--- src/rtl/rst_seq_if.sv ---
// Reset sequencer bus: raw per-channel reset requests in, sequenced resets and
// release status out. The driver of src_rst_n uses master, the sequencer slave.
interface rst_seq_if #(
    parameter int unsigned N_CH = 4
) ();
    localparam int unsigned REL_W = $clog2(N_CH + 1);

    logic [N_CH-1:0]  src_rst_n;
    logic [N_CH-1:0]  dst_rst_n;
    logic [REL_W-1:0] rel_cnt;
    logic             all_done;

    modport master (
        output src_rst_n,
        input  dst_rst_n,
        input  rel_cnt,
        input  all_done
    );

    modport slave (
        input  src_rst_n,
        output dst_rst_n,
        output rel_cnt,
        output all_done
    );
endinterface

--- src/rtl/rst_seq.sv ---
// Ordered reset sequencer. Each asynchronous active-low reset request is
// synchronised into dst_clk, then channels are released one at a time in index
// order, each only after its request has been stably deasserted for HOLD_CYCLES
// cycles. Re-asserting any released channel pulls it and every later channel
// back into reset and restarts the sequence from that channel.
module rst_seq #(
    parameter int unsigned N_CH        = 4,
    parameter int unsigned DEPTH       = 2,
    parameter int unsigned HOLD_CYCLES = 16
) (
    input  logic     dst_clk,
    input  logic     dst_rst,
    rst_seq_if.slave bus
);
    localparam int unsigned CNT_W = $clog2(HOLD_CYCLES + 1);
    localparam int unsigned REL_W = $clog2(N_CH + 1);

    localparam logic [CNT_W-1:0] CNT_LAST = CNT_W'(HOLD_CYCLES - 1);
    localparam logic [REL_W-1:0] PTR_END  = REL_W'(N_CH);

    // Synchroniser chain, stage 0 samples the raw request.
    logic [N_CH-1:0] sync_q [DEPTH];
    logic [N_CH-1:0] req_s;

    // Sequencing state: ptr is the next channel to release (equals rel_cnt).
    logic [REL_W-1:0] ptr_q, ptr_d;
    logic [CNT_W-1:0] cnt_q, cnt_d;

    // Output registers, kept separate so outputs come straight from flops.
    logic [N_CH-1:0] dst_q, dst_d;
    logic            done_q, done_d;

    // Decode helpers.
    logic             reassert;
    logic [REL_W-1:0] first_low;
    logic             cur_req;

    assign req_s = sync_q[DEPTH-1];

    // Per-channel DEPTH-stage synchroniser, cleared by block reset.
    always_ff @(posedge dst_clk) begin
        if (dst_rst) begin
            for (int i = 0; i < int'(DEPTH); i++) begin
                sync_q[i] <= '0;
            end
        end else begin
            sync_q[0] <= bus.src_rst_n;
            for (int i = 1; i < int'(DEPTH); i++) begin
                sync_q[i] <= sync_q[i-1];
            end
        end
    end

    // Find the lowest released channel whose request dropped, and the request
    // level of the channel currently being held off.
    always_comb begin
        reassert  = 1'b0;
        first_low = '0;
        cur_req   = 1'b0;
        // Descending scan so the smallest matching index wins.
        for (int k = int'(N_CH) - 1; k >= 0; k--) begin
            if ((REL_W'(k) < ptr_q) && !req_s[k]) begin
                reassert  = 1'b1;
                first_low = REL_W'(k);
            end
        end
        for (int k = 0; k < int'(N_CH); k++) begin
            if (REL_W'(k) == ptr_q) begin
                cur_req = req_s[k];
            end
        end
    end

    // Next-state for pointer, hold counter and the outputs derived from them.
    always_comb begin
        ptr_d = ptr_q;
        cnt_d = cnt_q;
        if (reassert) begin
            // Re-assertion beats any release due in the same cycle.
            ptr_d = first_low;
            cnt_d = '0;
        end else if (ptr_q < PTR_END) begin
            if (cur_req) begin
                if (cnt_q == CNT_LAST) begin
                    ptr_d = ptr_q + 1'b1;
                    cnt_d = '0;
                end else begin
                    cnt_d = cnt_q + 1'b1;
                end
            end else begin
                // Request still asserted (or glitched): restart the hold.
                cnt_d = '0;
            end
        end else begin
            cnt_d = '0;
        end

        dst_d = '0;
        for (int j = 0; j < int'(N_CH); j++) begin
            dst_d[j] = (REL_W'(j) < ptr_d);
        end
        done_d = (ptr_d == PTR_END);
    end

    // Sequencing and output registers with synchronous block reset.
    always_ff @(posedge dst_clk) begin
        if (dst_rst) begin
            ptr_q  <= '0;
            cnt_q  <= '0;
            dst_q  <= '0;
            done_q <= 1'b0;
        end else begin
            ptr_q  <= ptr_d;
            cnt_q  <= cnt_d;
            dst_q  <= dst_d;
            done_q <= done_d;
        end
    end

    assign bus.dst_rst_n = dst_q;
    assign bus.rel_cnt   = ptr_q;
    assign bus.all_done  = done_q;

endmodule

--- src/flat_wrapper.sv ---
// flat-port wrapper written by rule: the top's interface ports become plain ports
module rst_seq_flat 
#(
    parameter int unsigned N_CH        = 4,
    parameter int unsigned DEPTH       = 2,
    parameter int unsigned HOLD_CYCLES = 16
)
  (dst_clk, dst_rst, bus_src_rst_n, bus_dst_rst_n, bus_rel_cnt, bus_all_done);
  rst_seq_if #(.N_CH(N_CH)) bus_i ();
  input  logic dst_clk;
  input  logic dst_rst;
  input wire logic [$bits(bus_i.src_rst_n)-1:0] bus_src_rst_n;
  output wire logic [$bits(bus_i.dst_rst_n)-1:0] bus_dst_rst_n;
  output wire logic [$bits(bus_i.rel_cnt)-1:0] bus_rel_cnt;
  output wire logic [$bits(bus_i.all_done)-1:0] bus_all_done;
  assign bus_i.src_rst_n = bus_src_rst_n;
  assign bus_dst_rst_n = bus_i.dst_rst_n;
  assign bus_rel_cnt = bus_i.rel_cnt;
  assign bus_all_done = bus_i.all_done;
  rst_seq #(.N_CH(N_CH), .DEPTH(DEPTH), .HOLD_CYCLES(HOLD_CYCLES)) u_core (.dst_clk(dst_clk), .dst_rst(dst_rst), .bus(bus_i));
endmodule
--- config.mk ---
export PLATFORM = ihp-sg13g2
export DESIGN_NAME = rst_seq_flat
export DESIGN_NICKNAME = d
export VERILOG_FILES = /design/src/rtl/rst_seq_if.sv /design/src/rtl/rst_seq.sv /design/src/flat_wrapper.sv
export SDC_FILE = /design/constraint.sdc
export NUM_CORES = 1
export LEC_CHECK = 0
export ABC_AREA = 1
export ABC_CLOCK_PERIOD_IN_PS = 1150
export BUFFER_PORTS_ARGS = -buffer_cell sg13g2_buf_2
export CORE_AREA = 20 20 83 86
export CTS_CLUSTER_SIZE = 7
export DETAILED_ROUTE_END_ITERATION = 16
export DIE_AREA = 0 0 103 106
export GPL_TIMING_DRIVEN = 1
export SLEW_MARGIN = 10
export SYNTH_ARGS = -nofsm -noshare
export SYNTH_HDL_FRONTEND = slang
export SYNTH_SLANG_ARGS = --single-unit
--- constraint.sdc ---
create_clock -name dst_clk -period 1.15 [get_ports dst_clk]
set_input_delay 0.115 -clock dst_clk [delete_from_list [all_inputs] [get_ports dst_clk]]
set_output_delay 0.115 -clock dst_clk [all_outputs]
set_load 0.02 [all_outputs]
==> out/summary.txt, run 1 <==
================================================================================
Run status                                                          complete, no violations
Critical Path Start Type                                                register
Wire length of the first global-routing pass                        3870 microns
Number of diodes added for antenna fixing                                      0
Filler instances                                                             230
Xor and xnor area share after synthesis                                        0
Taps Inserted                                                                  0
Die Outline Area                                                     10900 sq um
Number of synthesized register bits                                           20
Unrepaired setup endpoints after global routing                             true
Post-route setup slack                                                 0.0431 ns
Beginning of the worst hold path                                    bus_src_rst_n[0]
Share of synthesized area spent on multiplexers                                0
Total Power Consumption                                                  1.21 mW
Aggregate global routing overflow                                              0
Average wire per cell in the routed design                          15.9 microns
Final Cell Area                                                       2000 sq um
Skew final                                                            0.00326 ns
Layout Area Growth over Synthesis                                          23.8%
Placed wire-length estimate after detailed placement                1830 microns
Max-slew headroom                                                          0.944
Post-route insts no fill                                                     146
Number of placed I/O pins                                                     14
Layout cell share with drive strength beyond 1                             0.219
Count of input and output buffers                                             13
Tightest Hold Check Type                                            primary input to register
Most area-hungry cell type in the Yosys netlist                     sg13g2_dfrbpq_1
Compound-Gate Fraction of Synth Area                                      0.0415
Hold Path Cell Cnt                                                             2
CTS max path bufs                                                              2
Total number of nets in the final design                                     154
Number of synthesis warnings                                                   1
Number of distinct library cells after synthesis                              19
Endpoint, Worst Hold                                                u_core.sync_q[0][0]
Post-synthesis instance total                                                 99
Worst vdd rail ir drop                                                   4030 uV
Most frequent cell after synthesis                                  sg13g2_nand2_1
Reg2reg setup slack                                                      0.04 ns
Wire length reported by the detailed router                         2320 microns
Clock buffers created by TritonCTS                                             5
Critical Path AT                                                         1.18 ns
Count of final max-slew check failures                                         0
Via density per instance                                                    4.75
Pin count of the biggest net entering global routing                           9
Number of antenna violations at the first check in global routing              0
Worst-Skew Late Latency                                                  0.19 ns
Routed vias                                                                  693
Number of placement rows                                                      16
Fin crit share                                                             0.963
Detailed router's first-iteration violation count                             45
Placement Cell Area                                                   1900 sq um
Path depth of the worst reg2reg path                                          10
Ranking of synthesized cells by area                                sg13g2_dfrbpq_1, sg13g2_nand2_1, sg13g2_nor2b_1, sg13g2_inv_1, sg13g2_nand3_1
First drt pass iteration count                                                 4
Vertical die dimension                                               106 microns
Post-CTS Hold Fix Bufs                                                         0
Required @ worst endpoint                                                1.23 ns
Top-area cell type share of the netlist area                               0.605
Initial standard-cell utilization of the core                              0.429
Main combinational cell family by area after synthesis              simple AND/OR/NAND/NOR gates
Number of clock sinks                                                         20
Startpoint of the lowest-slack register-to-register path            u_core.cnt_q[0]
Root buffer cell                                                    sg13g2_buf_2
Leading post-synthesis cells by instance count                      sg13g2_nand2_1, sg13g2_dfrbpq_1, sg13g2_inv_1
Max-fanout violation count                                                     0
Clock-pin slew on the worst setup and hold paths                         0.06 ns
Final Critical Period                                                    1.11 ns
Count of final setup violators                                                 0
Antenna viol nets, final                                                       0
Residual DRC                                                                   0
Power per cell area                                                  603 nW/um^2
Terminus of the critical flop-to-flop path                          u_core.bus.dst_rst_n[2]
Post-Place Setup Slack                                                -0.0155 ns
H-Tree Depth                                                                   2
# Max-Cap Violations                                                           0
Actual slew at the worst max-slew pin                                   0.140 ns
Final hold violations                                                          0
Sequential cell area fraction in the yosys report                          0.605
Clock tree from TritonCTS                                                   done
Max frequency                                                            903 MHz
Synthesized cell area                                                 1620 sq um
Class of the most critical setup path                               register to register
Horizontal die dimension                                             103 microns
Avg Inst Size Synth                                                   16.3 sq um
Maximum net fanout on the critical path                                        4
Core outline area                                                     3770 sq um
Routability congestion estimate                                            0.484
Area share of and/or/nand/nor cells after synthesis                        0.293
Category of the worst setup path capture point                          register
Vias in the first global route                                               674
Commonest register cell after synthesis                             sg13g2_dfrbpq_1
Number of cells in the design after placement                                135
Final worst hold slack                                                 0.0704 ns
GRT Overall Usage                                                         0.0344
Leakage power                                                             116 nW
================================================================================
kinds of logic (layout without fill, tap and decap cells):
kind of cell	Yosys count	in the layout
and+or+nand+nor	55	55
DFF	20	20
buffers and inverters	16	44
AOI/OAI and AO/OA	7	7
other	1	20
how the worst max path moves through the flow:
stage	from	endpoint	slack [ns]	cells after the start
2_1_floorplan	u_core.bus.rel_cnt[0]	u_core.bus.dst_rst_n[2]	0.11	12
3_3_place_gp	u_core.bus.dst_rst_n[3]	u_core.bus.dst_rst_n[2]	-0.01	10
3_5_place_dp	u_core.bus.dst_rst_n[3]	u_core.bus.dst_rst_n[2]	-0.02	10
4_1_cts	u_core.bus.dst_rst_n[3]	u_core.bus.dst_rst_n[2]	0.005	10
5_1_grt	u_core.cnt_q[0]	u_core.bus.dst_rst_n[1]	-0.08	8
6_report	u_core.cnt_q[0]	u_core.bus.dst_rst_n[2]	0.04	10
registers in the layout (all words and copies together) (netlist names):
signal,count
u_core.bus.rel_cnt,2
u_core.bus.all_done,1
u_core.sync_q,8
u_core.cnt_q,5
u_core.bus.dst_rst_n,4
per-layer routing:
| metal | share of wire | routed length (microns) | up-vias | track usage |
|---|---|---|---|---|
| Metal1 | - | - | 396 | - |
| Metal2 | 0.59 | 1360 | 293 | 0.0947 |
| Metal3 | 0.41 | 948 | 4 | 0.0497 |
| Metal4 | 0.0056 | 13 | 0 | 0 |
| Metal5 | 0 | 0 | - | 0 |
through the flow:
| step | util | setup TNS [ns] |
|---|---|---|
| floorplan | - | 0 |
| global placement | 0.504 | -0.0101 |
| detailed placement | 0.504 | -0.0155 |
| CTS | 0.517 | 0 |
| global route | 0.531 | -0.403 |
| finish | 0.531 | 0 |
area by class of cell:
type                       instances  area (sq um)  share of cell area
sequential                        20           989               0.494
multi-input combinational         62           541               0.270
timing repair buffer              24           198              0.0987
tie                               20           145              0.0725
inverter                          15          85.3              0.0426
clock buffer                       5          45.4              0.0226
timing repair:
item / 4_1_cts / 5_1_grt
setup buffers: 0 / 6
endpoints found under the setup margin: 1 / 8
gates resized for setup: 1 / 5
pin swaps: 2 / 5
critical path: stages (launching register included):
cell and delay (ns):
sg13g2_dfrbpq_2 0.20, sg13g2_nand3_1 0.12, sg13g2_nor3_2 0.16, sg13g2_nand2_1 0.08, sg13g2_nand2_1 0.04, sg13g2_nand3_1 0.11, sg13g2_nand2_2 0.06, sg13g2_nand2_1 0.08
sg13g2_inv_2 0.05, sg13g2_nand2_1 0.05, sg13g2_nand2_1 0.04
report_power, final:
part / switching [mW] / internal (mW)
Sequential: 0.00252 / 0.950
Combinational: 0.0173 / 0.0130
Clock: 0.138 / 0.0864
Total: 0.158 / 1.05
layout by cell type, fill, tap and decap left out:
| cell | n |
|---|---|
| sg13g2_buf_1 | 11 |
| sg13g2_nand2_1 | 21 |
| sg13g2_o21ai_1 | 3 |
| sg13g2_nor2_1 | 7 |
| sg13g2_nor3_2 | 2 |
| sg13g2_inv_2 | 2 |
| sg13g2_dfrbpq_2 | 5 |
| sg13g2_nand2b_1 | 1 |
| sg13g2_nand3_1 | 6 |
| sg13g2_nand2_2 | 4 |
| sg13g2_buf_2 | 18 |
| sg13g2_tiehi | 20 |
| sg13g2_or2_1 | 1 |
| sg13g2_nor3_1 | 2 |
| sg13g2_a21oi_1 | 3 |
| sg13g2_nand4_1 | 1 |
| sg13g2_a21o_1 | 1 |
| sg13g2_nor2b_1 | 9 |
| sg13g2_nor2_2 | 1 |
| sg13g2_dfrbpq_1 | 15 |
| sg13g2_inv_1 | 13 |
Power figures use the tool's default switching activity.
==> run 2, diff against run 1 <==
RECOVER_POWER = 50   (was not set)
==> run 2 against run 1 <==
Worst setup slack better by 0.00074 ns. Clock skew barely moved. Design area is 0.18% lower. Critical path depth is the same. Register-to-register slack barely moved. Hold slack barely moved. Die area is the same. Wire length shrank 0.30%. Sequential power about the same.
==> out/summary.txt, run 2 (synthesis gave the netlist of run 1 again) <==
================================================================================
Commonest cells after routing, fill and taps aside                  sg13g2_nand2_1, sg13g2_tiehi, sg13g2_buf_2   unchanged
Fin crit share                                                             0.962   was 0.963
Count of input and output buffers                                             13   unchanged
Total number of nets in the final design                                     154   unchanged
Routed vias                                                                  696   was 693
Number of clock sinks                                                         20   unchanged
Net Sw Power                                                            0.158 mW   about the same
Clock tree from TritonCTS                                                   done   unchanged
Pin count of the biggest net entering global routing                           9   unchanged
Residual DRC                                                                   0   unchanged
Terminus of the critical flop-to-flop path                          u_core.bus.dst_rst_n[2]   unchanged
Initial standard-cell utilization of the core                              0.429   unchanged
Unrepaired setup endpoints after global routing                             true   unchanged
Highest layer used for signal routing                                     Metal4   unchanged
Post-Place Setup Slack                                                -0.0155 ns   unchanged
# Max-Cap Violations                                                           0   unchanged
Tightest Hold Check Type                                            primary input to register   unchanged
Average wire per cell in the routed design                          15.9 microns   about the same
Post-route insts no fill                                                     146   unchanged
Placed wire-length estimate after detailed placement                1830 microns   unchanged
Class of the most critical setup path                               register to register   unchanged
Layout cell share with drive strength beyond 1                             0.205   was 0.219
Number of placed I/O pins                                                     14   unchanged
Max-fanout violation count                                                     0   unchanged
Number of cells in the design after placement                                135   unchanged
Skew final                                                            0.00326 ns   about the same
Actual slew at the worst max-slew pin                                   0.140 ns   unchanged
Total Power Consumption                                                  1.21 mW   about the same
Critical Path AT                                                         1.18 ns   about the same
Vertical die dimension                                               106 microns   unchanged
CTS max path bufs                                                              2   unchanged
Clock buffers created by TritonCTS                                             5   unchanged
Antenna viol nets, final                                                       0   unchanged
Final hold violations                                                          0   unchanged
Switching part of the total                                                0.131   about the same
Category of the worst setup path capture point                          register   unchanged
Max-slew headroom                                                          0.944   unchanged
Routability congestion estimate                                            0.484   unchanged
Power per cell area                                                  604 nW/um^2   was 603 nW/um^2
Leakage power                                                             116 nW   about the same
Number of antenna violations at the first check in global routing              0   unchanged
Number of diodes added for antenna fixing                                      0   unchanged
Maximum net fanout on the critical path                                        4   unchanged
Wire length reported by the detailed router                         2320 microns   about the same
Critical Path Start Type                                                register   unchanged
Vias in the first global route                                               674   unchanged
Root buffer cell                                                    sg13g2_buf_2   unchanged
First drt pass iteration count                                                 4   unchanged
Combinational power share                                                  0.025   about the same
Max frequency                                                            904 MHz   was 903 MHz
Reg2reg setup slack                                                      0.04 ns   about the same
Share of total power in sequential cells                                   0.789   about the same
Clock-pin slew on the worst setup and hold paths                         0.06 ns   about the same
Largest register FFs                                                           8   unchanged
Taps Inserted                                                                  0   unchanged
Beginning of the worst hold path                                    bus_src_rst_n[0]   unchanged
Path depth of the worst reg2reg path                                          10   unchanged
End-of-flow core utilization                                               0.530   was 0.531
GRT Overall Usage                                                         0.0344   unchanged
Layout Area Growth over Synthesis                                          23.5%   was 23.8%
Filler instances                                                             231   was 230
Count of final setup violators                                                 0   unchanged
Post-route setup slack                                                 0.0438 ns   was 0.0431 ns
Leading cell type in the layout, fill and taps excluded             sg13g2_nand2_1   unchanged
Aggregate global routing overflow                                              0   unchanged
Wire length of the first global-routing pass                        3870 microns   unchanged
H-Tree Depth                                                                   2   unchanged
Worst-Skew Late Latency                                                  0.19 ns   about the same
Final Critical Period                                                    1.11 ns   about the same
Via density per instance                                                    4.77   was 4.75
Worst vdd rail ir drop                                                   4030 uV   about the same
Internal portion of total power                                          1.05 mW   about the same
Endpoint, Worst Hold                                                u_core.sync_q[0][0]   unchanged
Portion of total power attributed to the clock network                     0.186   about the same
Number of placement rows                                                      16   unchanged
Die Outline Area                                                     10900 sq um   unchanged
Hold Path Cell Cnt                                                             2   unchanged
Count of final max-slew check failures                                         0   unchanged
Post-CTS Hold Fix Bufs                                                         0   unchanged
Register with the highest flop count                                u_core.sync_q   unchanged
Startpoint of the lowest-slack register-to-register path            u_core.cnt_q[0]   unchanged
Required @ worst endpoint                                                1.23 ns   about the same
Core outline area                                                     3770 sq um   unchanged
Detail Route Metal3 WL                                               949 microns   was 948 microns
Run status                                                          complete, no violations   unchanged
Horizontal die dimension                                             103 microns   unchanged
Total length of routed Metal4 wires                                   13 microns   unchanged
Post-route Metal2 wirelength                                        1350 microns   was 1360 microns
Detailed router's first-iteration violation count                             45   unchanged
Final worst hold slack                                                 0.0705 ns   was 0.0704 ns
================================================================================
==> run 2: stage by stage <==
stage	setup TNS [ns]	instance area [sq um]
floorplan	0	1760
global placement	-0.0101	1900
detailed placement	-0.0155	1900
CTS	0	1950
global route	-0.403	2000
finish	0	2000
==> run 2: repair_timing <==
| item | 4_1_cts | 5_1_grt |
|---|---|---|
| setup buffers | 0 | 6 |
| resized for setup | 1 | 5 |
| pin swaps | 2 | 5 |
| endpoints found under the setup margin | 1 | 8 |
==> run 2: worst max path at each step <==
stage                                  startpoint                       to  slack (ns)  depth (start not counted)
after global placement    u_core.bus.dst_rst_n[3]  u_core.bus.dst_rst_n[2]       -0.01                         10
after global routing              u_core.cnt_q[0]  u_core.bus.dst_rst_n[1]       -0.08                          8
after CTS                 u_core.bus.dst_rst_n[3]  u_core.bus.dst_rst_n[2]       0.005                         10
final                             u_core.cnt_q[0]  u_core.bus.dst_rst_n[2]        0.04                         10
after detailed placement  u_core.bus.dst_rst_n[3]  u_core.bus.dst_rst_n[2]       -0.02                         10
after floorplan             u_core.bus.rel_cnt[0]  u_core.bus.dst_rst_n[2]        0.11                         12
==> run 2: area by class of cell <==
cell class / instances / area, sq um / share of cell area
Clock buffer: 5 / 45.4 / 0.0227
Inverter: 15 / 85.3 / 0.0426
Multi-Input combinational cell: 62 / 541 / 0.270
Sequential cell: 20 / 989 / 0.495
Tie cell: 20 / 145 / 0.0726
Timing Repair Buffer: 24 / 194 / 0.0971
==> run 2: power by group through the flow <==
stage	combinational [mW]	sequential, mW	clock (mW)
floorplan	0.0189	0.966	0
global placement	0.0287	0.966	0
detailed placement	0.0290	0.966	0
CTS	0.0291	0.951	0.232
global route	0.0356	0.950	0.261
finish	0.0303	0.952	0.225
==> run 2: layer usage <==
layer / track usage / vias up
Metal3: 0.0497 / 4
Metal5: 0 / -
Metal4: 0 / 0
Metal1: - / 396
Metal2: 0.0947 / 296
==> run 2: worst max-delay path, stage by stage (launching register included) <==
cell and delay, ns:
sg13g2_dfrbpq_2 0.20, sg13g2_nand3_1 0.12, sg13g2_nor3_2 0.16, sg13g2_nand2_1 0.08, sg13g2_nand2_1 0.04, sg13g2_nand3_1 0.11
sg13g2_nand2_2 0.06, sg13g2_nand2_1 0.08, sg13g2_inv_2 0.05, sg13g2_nand2_1 0.05, sg13g2_nand2_1 0.04
==> run 3, diff against run 2 <==
ABC_CLOCK_PERIOD_IN_PS = 1300   (was 1150)
clock period = 1.3 ns   (was 1.15 ns; I/O delays follow)
==> run 3 against run 2 <==
Die area unchanged. Worst setup slack improved by 0.097 ns. Sequential share of layout area increased by 1.5 points. Combinational power fell by 15%. Clock power fell by 12%. Sequential power down 12%. Flip-flop and latch count stayed put. First-iteration DRC count grew 62%. Design area down 3.6%.
==> out/summary.txt, run 3 (synthesis gave the netlist of run 1 again) <==
================================================================================
Fin crit share                                                             0.892   was 0.962
Count of final setup violators                                                 0   unchanged
Leading cell type in the layout, fill and taps excluded             sg13g2_nand2_1   unchanged
Wire length of the first global-routing pass                        3730 microns   was 3870 microns
Post-route setup slack                                                  0.140 ns   was 0.0438 ns
Post-Place Setup Slack                                                  0.162 ns   was -0.0155 ns
Launch point of the critical path                                   u_core.cnt_q[0]   unchanged
Maximum net fanout on the critical path                                        5   was 4
Number of diodes added for antenna fixing                                      0   unchanged
Max frequency                                                            862 MHz   was 904 MHz
Layout cell share with drive strength beyond 1                             0.159   was 0.205
Core outline area                                                     3770 sq um   unchanged
Commonest cells after routing, fill and taps aside                  sg13g2_nand2_1, sg13g2_tiehi, sg13g2_dfrbpq_1   was sg13g2_nand2_1, sg13g2_tiehi, sg13g2_buf_2
Startpoint of the lowest-slack register-to-register path            u_core.cnt_q[0]   unchanged
Unrepaired setup endpoints after global routing                             true   unchanged
Total number of nets in the final design                                     146   was 154
Number of placement rows                                                      16   unchanged
Leakage power                                                             119 nW   was 116 nW
Taps Inserted                                                                  0   unchanged
Register with the highest flop count                                u_core.sync_q   unchanged
End-of-flow core utilization                                               0.511   was 0.530
Average wire per cell in the routed design                          16.3 microns   was 15.9 microns
Die Outline Area                                                     10900 sq um   unchanged
Critical Path Start Type                                                register   unchanged
Aggregate global routing overflow                                              0   unchanged
Count of final max-slew check failures                                         0   unchanged
Horizontal die dimension                                             103 microns   unchanged
Reg2reg setup slack                                                      0.14 ns   was 0.04 ns
Layout Area Growth over Synthesis                                          19.1%   was 23.5%
Detailed router's first-iteration violation count                             73   was 45
Number of placed I/O pins                                                     14   unchanged
Number of antenna violations at the first check in global routing              0   unchanged
Initial standard-cell utilization of the core                              0.429   unchanged
Placed wire-length estimate after detailed placement                1760 microns   was 1830 microns
Final hold violations                                                          0   unchanged
Routability congestion estimate                                            0.483   was 0.484
Clock tree from TritonCTS                                                   done   unchanged
Required @ worst endpoint                                                1.36 ns   was 1.23 ns
Critical Path AT                                                         1.22 ns   was 1.18 ns
Pin count of the biggest net entering global routing                           9   unchanged
CTS max path bufs                                                              2   unchanged
Worst vdd rail ir drop                                                   5050 uV   was 4030 uV
GRT Overall Usage                                                         0.0333   was 0.0344
Actual slew at the worst max-slew pin                                   0.160 ns   was 0.140 ns
Routed vias                                                                  635   was 696
Count of input and output buffers                                             13   unchanged
Vertical die dimension                                               106 microns   unchanged
Worst-Skew Late Latency                                                  0.19 ns   about the same
Number of clock sinks                                                         20   unchanged
Tightest Hold Check Type                                            primary input to register   unchanged
Max-slew headroom                                                          0.936   was 0.944
Clock buffers created by TritonCTS                                             5   unchanged
Skew final                                                             0.0139 ns   was 0.00326 ns
Final Critical Period                                                    1.16 ns   was 1.11 ns
Run status                                                          complete, no violations   unchanged
Residual DRC                                                                   0   unchanged
Power per cell area                                                  553 nW/um^2   was 604 nW/um^2
Wire length reported by the detailed router                         2250 microns   was 2320 microns
Vias in the first global route                                               624   was 674
Root buffer cell                                                    sg13g2_buf_2   unchanged
Beginning of the worst hold path                                    bus_src_rst_n[3]   was bus_src_rst_n[0]
H-Tree Depth                                                                   2   unchanged
Class of the most critical setup path                               register to register   unchanged
Via density per instance                                                    4.60   was 4.77
# Max-Cap Violations                                                           0   unchanged
Final worst hold slack                                                 0.0798 ns   was 0.0705 ns
Antenna viol nets, final                                                       0   unchanged
Max-fanout violation count                                                     0   unchanged
Category of the worst setup path capture point                          register   unchanged
Clock-pin slew on the worst setup and hold paths                         0.07 ns   was 0.06 ns
First drt pass iteration count                                                 4   unchanged
Largest register FFs                                                           8   unchanged
================================================================================
==> run 3: changes by cell type in the layout (fill, tap and decap cells not counted), sizes merged <==
cell,previous run,this run
buf,29,21
==> run 3: final timing paths <==
check	endpoint	depth (start not counted)
setup / recovery	u_core.bus.all_done	6
hold / removal	u_core.sync_q[0][3]	2
setup reg to reg	u_core.bus.all_done	6
hold reg to reg	u_core.sync_q[0][4]	1
==> run 3: through the flow <==
step           TNS (ns)  cells  power (mW)  area (sq um)
2_1_floorplan         0    118       0.871          1760
3_3_place_gp          0    131       0.880          1870
3_5_place_dp          0    131       0.880          1870
4_1_cts               0    136        1.08          1920
5_1_grt        -0.00991    138        1.10          1930
6_report              0    138        1.07          1930
==> run 3: area by class of cell <==
class / instances / area (sq um)
tie cells: 20 / 145
multi-input cells: 62 / 541
clock buffers: 5 / 45.4
flip-flops and latches: 20 / 982
inverters: 15 / 83.5
fillers: 238 / 1850
repair buffers: 16 / 131
==> run 3: worst max-delay path, cell delays in order (launching register included) <==
cell and delay, ns:
sg13g2_dfrbpq_1 0.22, sg13g2_nand3_1 0.18, sg13g2_nor3_2 0.15, sg13g2_nand4_1 0.18
sg13g2_a21oi_1 0.12, sg13g2_nand2_2 0.10, sg13g2_nor3_2 0.09
==> run 3: repair_timing <==
| action | 4_1_cts | 5_1_grt |
|---|---|---|
| endpoints found under the setup margin | 0 | 4 |
| hold buffers | 0 | 0 |
| setup buffers | 0 | 2 |
| resized for setup | 0 | 1 |
==> run 3: power by group <==
part           internal [mW]  switching [mW]
logic                 0.0109          0.0148
registers              0.839         0.00236
clock network         0.0765           0.122
==> run 3: per-layer routing <==
layer | global-route usage | share of wire | wire (microns) | up-vias
Metal1 | - | - | - | 379
Metal4 | 0 | 0.031 | 70 | 0
Metal2 | 0.0906 | 0.56 | 1250 | 244
Metal5 | 0 | 0 | 0 | -
Metal3 | 0.0490 | 0.41 | 927 | 12
